File: config.mk
export PLATFORM = ihp-sg13g2
export DESIGN_NAME = traffic_light_ctrl
export DESIGN_NICKNAME = d
export VERILOG_FILES = /design/src/rtl/traffic_light_ctrl.sv
export SDC_FILE = /design/constraint.sdc
export NUM_CORES = 1
export LEC_CHECK = 0
export BUFFER_PORTS_ARGS = -buffer_cell sg13g2_buf_1
export CORE_ASPECT_RATIO = 1.25
export CORE_UTILIZATION = 35
export DETAILED_ROUTE_END_ITERATION = 8
export SKIP_CTS_REPAIR_TIMING = 1
export SLEW_MARGIN = 20
export SYNTH_ARGS = -nofsm -noshare
export SYNTH_HDL_FRONTEND = slang
export SYNTH_SLANG_ARGS = --single-unit
File: constraint.sdc
create_clock -name clk -period 2.8 [get_ports clk]
set_clock_uncertainty 0.2 [all_clocks]
set_input_delay 0.84 -clock clk [delete_from_list [all_inputs] [get_ports clk]]
set_output_delay 0.84 -clock clk [all_outputs]
set_load 0.02 [all_outputs]
File: src/rtl/traffic_light_ctrl.sv
// rtl/traffic_light_ctrl.sv - two-axis adaptive traffic light FSM with 1 s prescaler
// Optional pedestrian phase is compiled in when the PED_EN macro is defined.
module traffic_light_ctrl #(
    parameter int TICK_DIV   = 100_000_000,
    parameter int GREEN_MIN  = 5,
    parameter int GREEN_MAX  = 15,
    parameter int YELLOW_SEC = 3,
    parameter int ALLRED_SEC = 1,
    parameter int PED_SEC    = 8
) (
    input  logic       clk,
    input  logic       rst,
    input  logic       hold,
    input  logic [7:0] queue_a,
    input  logic [7:0] queue_b,
`ifdef PED_EN
    input  logic       ped_req,
    output logic       ped_walk,
`endif
    output logic       light1,
    output logic       light3,
    output logic       light2,
    output logic       light4,
    output logic       yellow_a,
    output logic       yellow_b,
    output logic [2:0] phase,
    output logic [7:0] remain,
    output logic       tick
);

    localparam int PW = (TICK_DIV > 1) ? $clog2(TICK_DIV) : 1;
    localparam logic [PW-1:0] PRESC_LAST = PW'(TICK_DIV - 1);
    localparam logic [7:0] GMIN8 = 8'(GREEN_MIN);
    localparam logic [7:0] GMAX8 = 8'(GREEN_MAX);
    localparam logic [7:0] YEL8  = 8'(YELLOW_SEC);
    localparam logic [7:0] AR8   = 8'(ALLRED_SEC);

    typedef enum logic [2:0] {
        A_GREEN  = 3'd0,
        A_YELLOW = 3'd1,
        A_ALLRED = 3'd2,
        B_GREEN  = 3'd3,
        B_YELLOW = 3'd4,
        B_ALLRED = 3'd5,
        PED      = 3'd6
    } phase_t;

    phase_t        phase_q, phase_d;
    logic [7:0]    remain_q, remain_d;
    logic [7:0]    g_el_q, g_el_d;
    logic [PW-1:0] presc_q, presc_d;
    logic          tick_q, tick_d;
    logic          la_q, la_d;
    logic          lb_q, lb_d;
    logic          ya_q, ya_d;
    logic          yb_q, yb_d;

    logic          is_tick;
    logic [7:0]    g_next;
    logic [7:0]    q_own;
    logic [7:0]    q_oth;
    logic          ext;
    phase_t        next_green;

`ifdef PED_EN
    localparam logic [7:0] PED8 = 8'(PED_SEC);
    logic   ped_req_q;
    logic   ped_pend_q, ped_pend_d;
    logic   ped_walk_q, ped_walk_d;
    phase_t ped_ret_q, ped_ret_d;
`endif

    always_comb begin
        phase_d    = phase_q;
        remain_d   = remain_q;
        g_el_d     = g_el_q;
        presc_d    = presc_q;
        tick_d     = 1'b0;
        is_tick    = !hold && (presc_q == PRESC_LAST);
        g_next     = g_el_q + 8'd1;
        q_own      = (phase_q == A_GREEN) ? queue_a : queue_b;
        q_oth      = (phase_q == A_GREEN) ? queue_b : queue_a;
        ext        = (q_own != 8'd0) && (q_own >= q_oth) && (g_next < GMAX8);
        next_green = (phase_q == A_ALLRED) ? B_GREEN : A_GREEN;
`ifdef PED_EN
        ped_pend_d = ped_pend_q;
        ped_ret_d  = ped_ret_q;
`endif

        if (!hold) begin
            presc_d = is_tick ? '0 : presc_q + 1'b1;
        end

        if (is_tick) begin
            tick_d = 1'b1;
            unique case (phase_q)
                A_GREEN, B_GREEN: begin
                    g_el_d = g_next;
                    if (g_next < GMIN8) begin
                        remain_d = GMIN8 - g_next;
                    end else if (ext) begin
                        remain_d = 8'd1;
                    end else begin
                        phase_d  = (phase_q == A_GREEN) ? A_YELLOW : B_YELLOW;
                        remain_d = YEL8;
                    end
                end
                A_YELLOW, B_YELLOW: begin
                    if (remain_q == 8'd1) begin
                        phase_d  = (phase_q == A_YELLOW) ? A_ALLRED : B_ALLRED;
                        remain_d = AR8;
                    end else begin
                        remain_d = remain_q - 8'd1;
                    end
                end
                A_ALLRED, B_ALLRED: begin
                    if (remain_q == 8'd1) begin
`ifdef PED_EN
                        if (ped_pend_q) begin
                            phase_d    = PED;
                            remain_d   = PED8;
                            ped_ret_d  = next_green;
                            ped_pend_d = 1'b0;
                        end else begin
                            phase_d  = next_green;
                            remain_d = GMIN8;
                            g_el_d   = 8'd0;
                        end
`else
                        phase_d  = next_green;
                        remain_d = GMIN8;
                        g_el_d   = 8'd0;
`endif
                    end else begin
                        remain_d = remain_q - 8'd1;
                    end
                end
                default: begin
`ifdef PED_EN
                    if (remain_q == 8'd1) begin
                        phase_d  = ped_ret_q;
                        remain_d = GMIN8;
                        g_el_d   = 8'd0;
                    end else begin
                        remain_d = remain_q - 8'd1;
                    end
`else
                    // PED is unreachable here; recover to a known green
                    phase_d  = A_GREEN;
                    remain_d = GMIN8;
                    g_el_d   = 8'd0;
`endif
                end
            endcase
        end

`ifdef PED_EN
        // Presses during the walk itself are dropped, not queued for the next cycle
        if (ped_req && !ped_req_q && (phase_q != PED) && (phase_d != PED)) begin
            ped_pend_d = 1'b1;
        end
        ped_walk_d = (phase_d == PED);
`endif

        la_d = (phase_d == A_GREEN);
        lb_d = (phase_d == B_GREEN);
        ya_d = (phase_d == A_YELLOW);
        yb_d = (phase_d == B_YELLOW);
    end

    always_ff @(posedge clk) begin
        if (!rst) begin
            phase_q  <= A_GREEN;
            remain_q <= GMIN8;
            g_el_q   <= 8'd0;
            presc_q  <= '0;
            tick_q   <= 1'b0;
            la_q     <= 1'b1;
            lb_q     <= 1'b0;
            ya_q     <= 1'b0;
            yb_q     <= 1'b0;
        end else begin
            phase_q  <= phase_d;
            remain_q <= remain_d;
            g_el_q   <= g_el_d;
            presc_q  <= presc_d;
            tick_q   <= tick_d;
            la_q     <= la_d;
            lb_q     <= lb_d;
            ya_q     <= ya_d;
            yb_q     <= yb_d;
        end
    end

`ifdef PED_EN
    always_ff @(posedge clk) begin
        if (!rst) begin
            ped_req_q  <= 1'b0;
            ped_pend_q <= 1'b0;
            ped_walk_q <= 1'b0;
            ped_ret_q  <= A_GREEN;
        end else begin
            ped_req_q  <= ped_req;
            ped_pend_q <= ped_pend_d;
            ped_walk_q <= ped_walk_d;
            ped_ret_q  <= ped_ret_d;
        end
    end

    assign ped_walk = ped_walk_q;
`endif

    assign light1   = la_q;
    assign light3   = la_q;
    assign light2   = lb_q;
    assign light4   = lb_q;
    assign yellow_a = ya_q;
    assign yellow_b = yb_q;
    assign phase    = phase_q;
    assign remain   = remain_q;
    assign tick     = tick_q;

endmodule

# [Word level (Yosys, flattened, before mapping)]
# Index checks and enable logic that the tools add are counted.
[totals] register_bits=51 input_bits=19 output_inout_bits=18 elab_cells=59
[op_classes] addsub=4 order_cmp=3 n_eq_ne=11 mux=20 n_bitwise=1 n_reduce_logical=11
[op_table] operator="$mux 8" count=6
[op_table] operator="$pmux 8 s3" count=2
[op_table] operator="$add 27x1->27 const B" count=1
[op_table] operator="$eq 27x27->1 const B" count=1
[op_table] operator="$mux 27" count=1
[op_table] operator="$mux 3" count=7
[op_table] operator="$eq 3x2->1 const B" count=3
[op_table] operator="$eq 3x3->1 const B" count=3
[op_table] operator="$pmux 3 s3" count=1
[op_table] operator="$add 8x1->8 const B" count=1
[op_table] operator="$eq 8x1->1 const B" count=1
[op_table] operator="$ge 8x8->1" count=1
[op_table] operator="$lt 8x3->1 const B" count=1
[op_table] operator="$lt 8x4->1 const B" count=1
[op_table] operator="$reduce_bool 8->1" count=1
[op_table] operator="$sub 3x8->8 const A" count=1
[op_table] operator="$sub 8x1->8 const B" count=1
[op_table] operator="$eq 3x1->1 const B" count=2
[op_table] operator="$logic_not 3->1" count=2
[op_table] operator="$reduce_or 2->1" count=3
[op_table] operator="$mux 2" count=2
[op_table] operator="$logic_and 1x1->1" count=3
[op_table] operator="$reduce_and 3->1" count=1
[op_table] operator="$ne 2x2->1 const B" count=1
[op_table] operator="other kinds (3)" count=3

# [Logic depth before layout (Yosys ltp)]
# Gate-level depths: netlist (run 1).
[logic_depth] ltp_word=10 depth_mapped=11 mapped_depth_nobuf=9

# [Least setup slack after synthesis (run 1)]
# OpenSTA, ideal clock, no wires.
[synth_path] path_kind="input port to flip-flop" startpoint="input port hold" endpoint="register la_q (netlist: light1)" setup_time_ns=0.138 arrival_ns=2.017 required_ns=2.462 path_slack_ns=0.445 stages=9 n_path_buf=2 path_cell_list="buf_8 -> nor3_2 -> nand4_1 -> or4_2 -> buf_4 -> nor3_1 -> a221oi_1 -> o21ai_1 -> a221oi_1"
[synth_between] elab_chain_cells=4
[synth_lines] item="start: declaration" line_no="13" text="input logic hold,"
[synth_lines] item="$logic_not 1->1"
[synth_lines] item="$logic_and 1x1->1" line_no="79" text="is_tick = !hold && (presc_q == PRESC_LAST);"
[synth_lines] item="$mux 3" line_no="94" text="if (is_tick) begin"
[synth_lines] item="$logic_not 3->1" line_no="165" text="la_d = (phase_d == A_GREEN);"
[synth_lines] item="end signal: assignment" line_no="188" text="la_q <= la_d;"
[synth_lines] item="end: declaration" line_no="53" text="logic la_q, la_d;"
# No other way between the ends.
# A chain may end at the register's enable or synchronous reset.

# [Worst setup path after layout (run 1)]
# Ends and elaborated chain as after synthesis.

==> impl_metrics.tcl, run 1 <==
set metrics [dict create \
    start_util_pct 36.1 \
    status "finished, final reports clean" \
    cp-start-kind "input pin" \
    gp_congestion 0.466 \
    portBuffers 36 \
    p_total_mw 1.46 \
    cp.arrival_ns 2.25 \
    grt_antenna_before_repair 0 \
    yosysSeqAreaShare_pct 43.2 \
    rsz0062_at_grt "no" \
    yosys.area.top_type "dfrbpq_1" \
    routed-wl-metal4_um 287 \
    track_usage_pct 5.29 \
    fin_nets 503 \
    multi_input_area_sq_mm 0.00303 \
    ios 37 \
    metal2_length_mm 5.44 \
    final_max_slew_viol_count 0 \
    drc_errors 0 \
    grt_max_degree 9 \
    clockBufferDepth 2 \
    cts_root_buf "buf_8" \
    grt_pass1_wl_mm 16.7 \
    netlist_top_cells_area "dfrbpq_1 (43%), nor2_1 (5.9%), a21oi_1 (4.7%)" \
    grt-ovfl-total 0 \
    utilization_pct 41.2 \
    final_cells 487 \
    grt_pass1_vias 2939 \
    powerDensity_mw_per_mm2 221 \
    wl_per_cell_um 20.7 \
    dp_hpwl_mm 8.02 \
    top_layer_used "Metal5" \
    drt_wl_total_mm 10.1 \
    dieHeight_um 179 \
    max_cap_viol_count 0 \
    ys_types 35 \
    endpoint_kind "register" \
    setup_violations 0 \
    nWellTaps 0 \
    worst_slew_pin_slew_ns 0.371 \
    ir_worst_vdd_mv 4.54 \
    crit_type "in2reg" \
    antenna_cells 0 \
    hold_violations 0 \
    die-area_sq_mm 0.0268 \
    postRouteAntennaNets 0 \
    cts_tree "done" \
    syn_to_final_growth_pct 14.0 \
    htree_num_levels 3 \
    leakagePower_nw 602 \
    critPathMaxFanout 8 \
    max_freq_mhz 413 \
    yosysMostFrequentCell "dfrbpq_1" \
    layout-drive-gt1-share_pct 3.49 \
    first_iter_violations 161 \
    avgSynthCellArea_sq_um 15.0 \
    routed_via_density 5.92 \
    min_from "presc_q[0]$_SDFFE_PN0N_" \
    netlist_instances 385 \
    drv_fanout 0 \
    dr_wl_metal3_mm 4.36 \
    cts_sinks 51 \
    ys_seq_elements 51 \
    die_x_um 150 \
    synth_ff_type "dfrbpq_1" \
    setup_tns_ns 0 \
    clk_latency_ns 0.18 \
    first_pass_iters 4 \
    cts_buffers 9 \
    ys.warnings.count 1 \
    synth_top_area_share_pct 43.2 \
    clk_pin_slew_worst_paths_ns 0.03 \
    post-route-period-util_pct 86.4 \
    fin_crit_ns 2.42 \
    worstPathRequired_ns 2.63 \
    crit_path_start "hold" \
    n_fill_cell 1061 \
    placed_cells 473 \
    ys_top_cells_by_count "dfrbpq_1 (51), nor2_1 (47), nand2_1 (31)" \
    hold_class "reg2reg" \
    crit-reg2reg-launch "presc_q[21]$_SDFFE_PN0N_" \
    vias 2882 \
    seq_area_sq_mm 0.00250 \
    synth_area_sq_mm 0.00579 \
    core_sq_mm 0.0160 \
    placement_rows 37 \
    slew_headroom_pct 85.2 \
]
## worst max-delay path, cell delays in order
cell and delay, ns:
buf_1 0.07, nor3_2 0.11, nand4_1 0.26, nor4_2 0.38
a21oi_1 0.16, a221oi_1 0.13, o21ai_1 0.12, a221oi_1 0.17
## registers in the layout, summed over array words and instances (netlist names)
signal,count
g_el_q,8
light2,1
remain,8
yellow_a,1
presc_q,27
yellow_b,1
phase,3
tick,1
light1,1
## cells by family after synthesis
kind of cell | after synthesis | synth area share (%)
simple gates | 202 | 32.5
flops | 51 | 43.2
compound gates | 70 | 11.9
xor+xnor | 29 | 7.27
buf+inv | 30 | 4.42
other cells | 1 | 0.125
mux | 2 | 0.627
## power by group
part / internal (mW) / total, mW / switching (mW)
registers: 0.982 / 0.983 / 0.000915
logic: 0.0169 / 0.0500 / 0.0330
clock network: 0.242 / 0.428 / 0.186
## stage by stage
step | hold WS [ns] | cell area, sq um | setup slack, ns
3_3_place_gp | 0.100 | 6360 | 0.254
6_report | 0.111 | 6600 | 0.380
2_1_floorplan | 0.0851 | 6150 | 0.445
5_1_grt | 0.145 | 6600 | 0.233
4_1_cts | 0.114 | 6600 | 0.387
3_5_place_dp | 0.103 | 6360 | 0.195
## layer usage
metal   vias up  global-route usage [%]
Metal1     1527                       -
Metal2     1297                    13.5
Metal3       56                    8.08
Metal4        2                   0.186
Metal5        -                       0
## layout by cell type (no fill, tap or decap), types with 6 or more instances in the layout
cell / instances
nand2b_1: 15
nor2b_1: 14
inv_1: 20
nand2_1: 31
buf_1: 53
o21ai_1: 28
xnor2_1: 18
nand3_1: 16
xor2_1: 11
nor2_1: 47
dfrbpq_1: 51
a221oi_1: 8
nor4_1: 6
nand4_1: 11
and2_1: 15
nor3_1: 12
buf_8: 9
nand3b_1: 8
tiehi: 51
a21oi_1: 30
## worst paths after layout
| check | slack, ns | cells past startpoint | end |
|---|---|---|---|
| worst max-delay path | 0.38 | 8 | light1$_SDFF_PN1_ |
| worst min-delay path | 0.11 | 2 | presc_q[0]$_SDFFE_PN0N_ |
| worst max register to register | 0.83 | 7 | light1$_SDFF_PN1_ |
| worst min register to register | 0.11 | 2 | presc_q[0]$_SDFFE_PN0N_ |
## area by class of cell
| class | count | share of cell area, % |
|---|---|---|
| clock inverters | 5 | 0.412 |
| multi-input cells | 303 | 45.9 |
| clock buffers | 9 | 3.22 |
| flip-flops and latches | 51 | 37.8 |
| inverters | 15 | 1.24 |
| tie cells | 51 | 5.61 |
| repair buffers | 53 | 5.83 |
Note: power is estimated with default switching activity, not from simulation.
==> run 2: changes to the inputs <==
--- a/config.mk
+++ b/config.mk
@@ -5,11 +5,11 @@
 export SDC_FILE = /design/constraint.sdc
 export NUM_CORES = 1
 export LEC_CHECK = 0
+export ABC_AREA = 1
 export BUFFER_PORTS_ARGS = -buffer_cell sg13g2_buf_1
 export CORE_ASPECT_RATIO = 1.25
 export CORE_UTILIZATION = 35
 export DETAILED_ROUTE_END_ITERATION = 8
-export SKIP_CTS_REPAIR_TIMING = 1
 export SLEW_MARGIN = 20
 export SYNTH_ARGS = -nofsm -noshare
 export SYNTH_HDL_FRONTEND = slang
==> run 2 against run 1 <==
Final cell count rose by 14%. Critical path depth rose by 3. Utilization fell by 0.68 points. Non-clock buffer count fell by 4. Sequential power barely moved. Fmax rose by 3.5%. Sequential share of layout area fell by 0.68 points. Cell area rose by 1.8%. Synthesized area rose by 2.4%. Via count rose by 6.8%. Critical endpoint is now remain[7]$_SDFFE_PN0P_.
==> impl_metrics.tcl, run 2 <==
set metrics [dict create \
    synth_ff_type "dfrbpq_1" \
    largest-register "presc_q" \
    largest_reg_flops 27 \
    final_common_cell "nand2_1" \
    ctsHoldBuffers 0 \
    routed_via_density 5.54 \
    placement_rows 38 \
    cts_sinks 51 \
    rsz0062_at_grt "no" \
    avgSynthCellArea_sq_um 13.1 \
    start_util_pct 35.7 \
    ys_types 31 \
    wl_per_cell_um 19.6 \
    antenna_cells 0 \
    setup_violations 0 \
    yosysSeqAreaShare_pct 42.2 \
    metal2_length_mm 6.27 \
    utilization_pct 40.5 \
    cts_resized 0 \
    grt_max_degree 9 \
    multi_input_area_sq_mm 0.00290 \
    track_usage_pct 5.55 \
    vias 3079 \
    clockBufferDepth 2 \
    max_freq_mhz 428 \
    yosys.area.top_type "dfrbpq_1" \
    grt-ovfl-total 0 \
    post-route-period-util_pct 83.5 \
    max_cap_viol_count 0 \
    first_iter_violations 150 \
    powerDensity_mw_per_mm2 218 \
    cp.arrival_ns 2.19 \
    drt_wl_total_mm 10.9 \
    layout-drive-gt1-share_pct 5.04 \
    cp-start-kind "input pin" \
    syn_to_final_growth_pct 13.5 \
    setup_tns_ns 0 \
    leakagePower_nw 631 \
    synth_area_sq_mm 0.00593 \
    layout_common_cells "nand2_1 (75), inv_1 (66), nor2_1 (65)" \
    portBuffers 36 \
    final_max_slew_viol_count 0 \
    hold_class "reg2reg" \
    nWellTaps 0 \
    ys.warnings.count 1 \
    top_layer_used "Metal4" \
    clk_latency_ns 0.18 \
    drv_fanout 0 \
    endpoint_kind "register" \
    htree_num_levels 3 \
    dr_wl_metal3_mm 4.23 \
    netlist_instances 454 \
    synth_top_area_share_pct 42.2 \
    postRouteAntennaNets 0 \
    gp_congestion 0.503 \
    first_pass_iters 4 \
    hold_violations 0 \
    cts_buffers 9 \
    dp_hpwl_mm 8.83 \
    routed-wl-metal4_um 370 \
    clk_pin_slew_worst_paths_ns 0.03 \
    drc_errors 0 \
    seq_area_sq_mm 0.00250 \
    n_fill_cell 1095 \
    ys_seq_elements 51 \
    yosysMostFrequentCell "nand2_1" \
    cts_root_buf "buf_8" \
    cts_tree "done" \
    grt_pass1_vias 2969 \
    crit_type "in2reg" \
    status "finished, final reports clean" \
    dieHeight_um 180 \
    grt_antenna_before_repair 0 \
    grt_pass1_wl_mm 17.9 \
    worstPathRequired_ns 2.65 \
    fin_nets 572 \
    core_sq_mm 0.0166 \
    slew_headroom_pct 88.1 \
    worst_slew_pin_slew_ns 0.299 \
    ir_worst_vdd_mv 4.81 \
    ys_top_cells_by_count "nand2_1 (75), nor2_1 (65), inv_1 (61)" \
    die_x_um 151 \
    ios 37 \
    netlist_top_cells_area "dfrbpq_1 (42%), nand2_1 (9.2%), nor2_1 (8.0%)" \
    fin_crit_ns 2.34 \
    cts_setup_buffers 0 \
    critPathMaxFanout 6 \
    die-area_sq_mm 0.0273 \
]
-- run 2: per-layer routing --
metal | global-route usage, % | vias to the layer above
Metal3 | 7.69 | 63
Metal4 | 0 | 0
Metal1 | - | 1677
Metal2 | 15.5 | 1339
Metal5 | 0 | -
-- run 2: metrics by stage --
stage / hold slack [ns] / std cells / setup WS, ns / power (mW) / instance area, sq um
6_report: 0.0641 / 556 / 0.461 / 1.46 / 6720
3_3_place_gp: 0.0607 / 542 / 0.319 / 1.04 / 6480
3_5_place_dp: 0.0607 / 542 / 0.279 / 1.04 / 6480
4_1_cts: 0.0693 / 556 / 0.477 / 1.48 / 6720
5_1_grt: 0.0749 / 556 / 0.292 / 1.51 / 6720
2_1_floorplan: 0.0461 / 504 / 0.471 / 1.03 / 6290
-- run 2: cell families (layout without fill, tap and decap cells) --
logic type,after synthesis,in the layout,synth area share [%]
compound gates,65,65,10.3
xor+xnor,9,9,2.20
buf+inv,74,126,8.73
flops,51,51,42.2
other cells,1,51,0.122
simple gates,254,254,36.5
-- run 2: worst paths after layout --
check	depth (start not counted)	endpoint	slack, ns	from
worst min register to register	1	presc_q[23]$_SDFFE_PN0N_	0.06	presc_q[23]$_SDFFE_PN0N_
worst max-delay path	11	remain[7]$_SDFFE_PN0P_	0.46	hold
worst min-delay path	1	presc_q[23]$_SDFFE_PN0N_	0.06	presc_q[23]$_SDFFE_PN0N_
worst max register to register	19	yellow_b$_SDFF_PN0_	0.61	phase[1]$_SDFF_PN0_
-- run 2: cell type report --
type,instances,share of cell area (%)
multi-input combinational,328,43.2
sequential,51,37.2
tie,51,5.50
inverter,63,5.32
timing repair buffer,49,5.29
clock buffer,9,3.16
clock inverter,5,0.405
-- run 2: where the power goes --
group | internal (mW) | switching (mW) | total, mW
Clock | 0.242 | 0.186 | 0.429
Combinational | 0.0167 | 0.0357 | 0.0524
Sequential | 0.982 | 0.00128 | 0.983
Total | 1.24 | 0.223 | 1.46
-- run 2: critical path, stage by stage --
cell and delay, ns:
buf_1 0.11, nor2b_1 0.15, nand3_1 0.13, nor4_2 0.13, nand2_1 0.12, buf_1 0.12
nor3_1 0.18, nand2_1 0.14, nor2_1 0.12, xnor2_1 0.11, nor2_1 0.04
==> run 3: changes to the inputs <==
--- a/config.mk
+++ b/config.mk
@@ -5,7 +5,7 @@
 export SDC_FILE = /design/constraint.sdc
 export NUM_CORES = 1
 export LEC_CHECK = 0
-export ABC_AREA = 1
+export ABC_AREA = 0
 export BUFFER_PORTS_ARGS = -buffer_cell sg13g2_buf_1
 export CORE_ASPECT_RATIO = 1.25
 export CORE_UTILIZATION = 35
==> constraint.sdc (replaced) <==
create_clock -name clk -period 2.22 [get_ports clk]
set_clock_uncertainty 0.2 [all_clocks]
set_input_delay 0.666 -clock clk [delete_from_list [all_inputs] [get_ports clk]]
set_output_delay 0.666 -clock clk [all_outputs]
set_load 0.02 [all_outputs]
==> run 3 against run 2 <==
Sequential share of layout area is 0.090 points higher. Global-route usage is 0.17 points lower. Sequential power is 26% higher. Clock power is 24% higher. Combinational power is 23% higher. First-iteration DRC count is 16% lower. Via count is 6.2% lower. Hold slack better by 0.046 ns. Critical path depth is 1 lower. Utilization is 1.3 points higher. Wire length is 6.5% lower.
==> impl_metrics.tcl, run 3 (same netlist as run 1, synthesis figures left out) <==
set metrics [dict create \
    rsz0062_at_grt "no" \
    worstPathRequired_ns 2.07 \
    start_util_pct 36.1 \
    clockBufferDepth 2 \
    gp_congestion 0.453 \
    max_stage_delay_ns 0.26 \
    nWellTaps 0 \
    grt_pass1_wl_mm 17.0 \
    n_fill_cell 1028 \
    metal2_length_mm 5.60 \
    cts_sinks 51 \
    routed-wl-metal4_um 254 \
    clk_latency_ns 0.18 \
    cts_root_buf "buf_8" \
    largest_reg_flops 27 \
    fin_nets 515 \
    finalWorstSetupSlack_ns 0.155 \
    grt_max_degree 9 \
    portBuffers 36 \
    place_worst_setup_slack_ns -0.0537 \
    vias 2889 \
    grt-ovfl-total 0 \
    leakagePower_nw 599 \
    layout_common_cells "buf_1 (63), dfrbpq_1 (51), tiehi (51)" \
    drc_errors 0 \
    whs_ns 0.111 \
    drv_fanout 0 \
    final_max_slew_viol_count 0 \
    dp_hpwl_mm 8.20 \
    cts_tree "done" \
    ios 37 \
    largest-register "presc_q" \
    setup_violations 0 \
    ctsHoldBuffers 0 \
    hold_violations 0 \
    clk_pin_slew_worst_paths_ns 0.03 \
    crit_family "simple AND/OR/NAND/NOR gates" \
    grt_antenna_before_repair 0 \
    crit_buf_inv 4 \
    hold_class "reg2reg" \
    layout-drive-gt1-share_pct 3.81 \
    path_common_cell "buf_1" \
    dr_wl_metal3_mm 4.31 \
    drt_wl_total_mm 10.2 \
    postRouteAntennaNets 0 \
    routed_via_density 5.79 \
    max_cap_viol_count 0 \
    cts_buffers 9 \
    syn_to_final_growth_pct 15.9 \
    post-route-period-util_pct 93.0 \
    max_freq_mhz 484 \
    setup_tns_ns 0 \
    core_sq_mm 0.0160 \
    status "finished, final reports clean" \
    ir_worst_vdd_mv 2.58 \
    wl_per_cell_um 20.4 \
    first_pass_iters 4 \
    cts_resized 0 \
    die-area_sq_mm 0.0268 \
    cp-start-kind "input pin" \
    crit_type "in2reg" \
    p_total_mw 1.84 \
    critPathSlowestCell "nor4_2" \
    reg2reg_slack_ns 0.30 \
    cp_cell_sequence "buf_1 -> nor3_2 -> nand4_1 -> buf_2 -> nor4_2 -> buf_1 -> nand3_1 -> buf_1 -> o21ai_1 -> a21oi_1" \
    track_usage_pct 5.38 \
    endpoint_kind "register" \
    placement_rows 37 \
    cp.arrival_ns 1.92 \
    cts_setup_buffers 0 \
    slew_headroom_pct 86.8 \
    first_iter_violations 126 \
    worst_slew_pin_slew_ns 0.332 \
    fin_crit_ns 2.06 \
    grt_pass1_vias 2854 \
    critPathMaxFanout 7 \
    powerDensity_mw_per_mm2 274 \
    antenna_cells 0 \
    htree_num_levels 3 \
    dieHeight_um 179 \
    die_x_um 150 \
    utilization_pct 41.8 \
    final_common_cell "buf_1" \
]
==> run 3: where the power goes <==
part	internal, mW	total (mW)	switching (mW)
Clock	0.305	0.531	0.225
Sequential	1.24	1.24	0.00120
Combinational	0.0227	0.0647	0.0419
Total	1.57	1.84	0.268
==> run 3: worst reg2reg max path: stages, from the launching register on <==
cell,delay (ns)
dfrbpq_1,0.24
nor3_1,0.30
nor4_1,0.12
nor4_1,0.15
nand3_1,0.13
a22oi_1,0.16
buf_1,0.18
or3_1,0.15
and4_1,0.15
==> run 3: layout make-up <==
class	instances	area [sq um]	area share, %
Clock buffer	9	212	3.16
Clock inverter	5	27.2	0.406
Inverter	15	81.6	1.22
Multi-Input combinational cell	303	3030	45.1
Sequential cell	51	2500	37.2
Tie cell	51	370	5.52
Timing Repair Buffer	65	490	7.30
==> run 3: per-stage QoR <==
| step | cells | area [sq um] |
|---|---|---|
| 2_1_floorplan | 435 | 6150 |
| 3_3_place_gp | 485 | 6470 |
| 3_5_place_dp | 485 | 6470 |
| 4_1_cts | 499 | 6710 |
| 5_1_grt | 499 | 6710 |
| 6_report | 499 | 6710 |
==> run 3: final timing paths <==
| kind | startpoint | end | cells past startpoint |
|---|---|---|---|
| hold / removal | presc_q[0]$_SDFFE_PN0N_ | presc_q[0]$_SDFFE_PN0N_ | 2 |
| setup / recovery | hold | g_el_q[6]$_SDFFE_PN0P_ | 10 |
| hold reg to reg | presc_q[0]$_SDFFE_PN0N_ | presc_q[0]$_SDFFE_PN0N_ | 2 |
| setup reg to reg | phase[2]$_SDFF_PN0_ | light2$_SDFF_PN0_ | 8 |
==> run 3: layer usage <==
metal   share of wire (%)  vias up  global-route usage, %
Metal2                 55     1280                   14.2
Metal5                  0        -                      0
Metal1                  -     1561                      -
Metal3                 42       48                   8.01
Metal4                2.5        0                      0
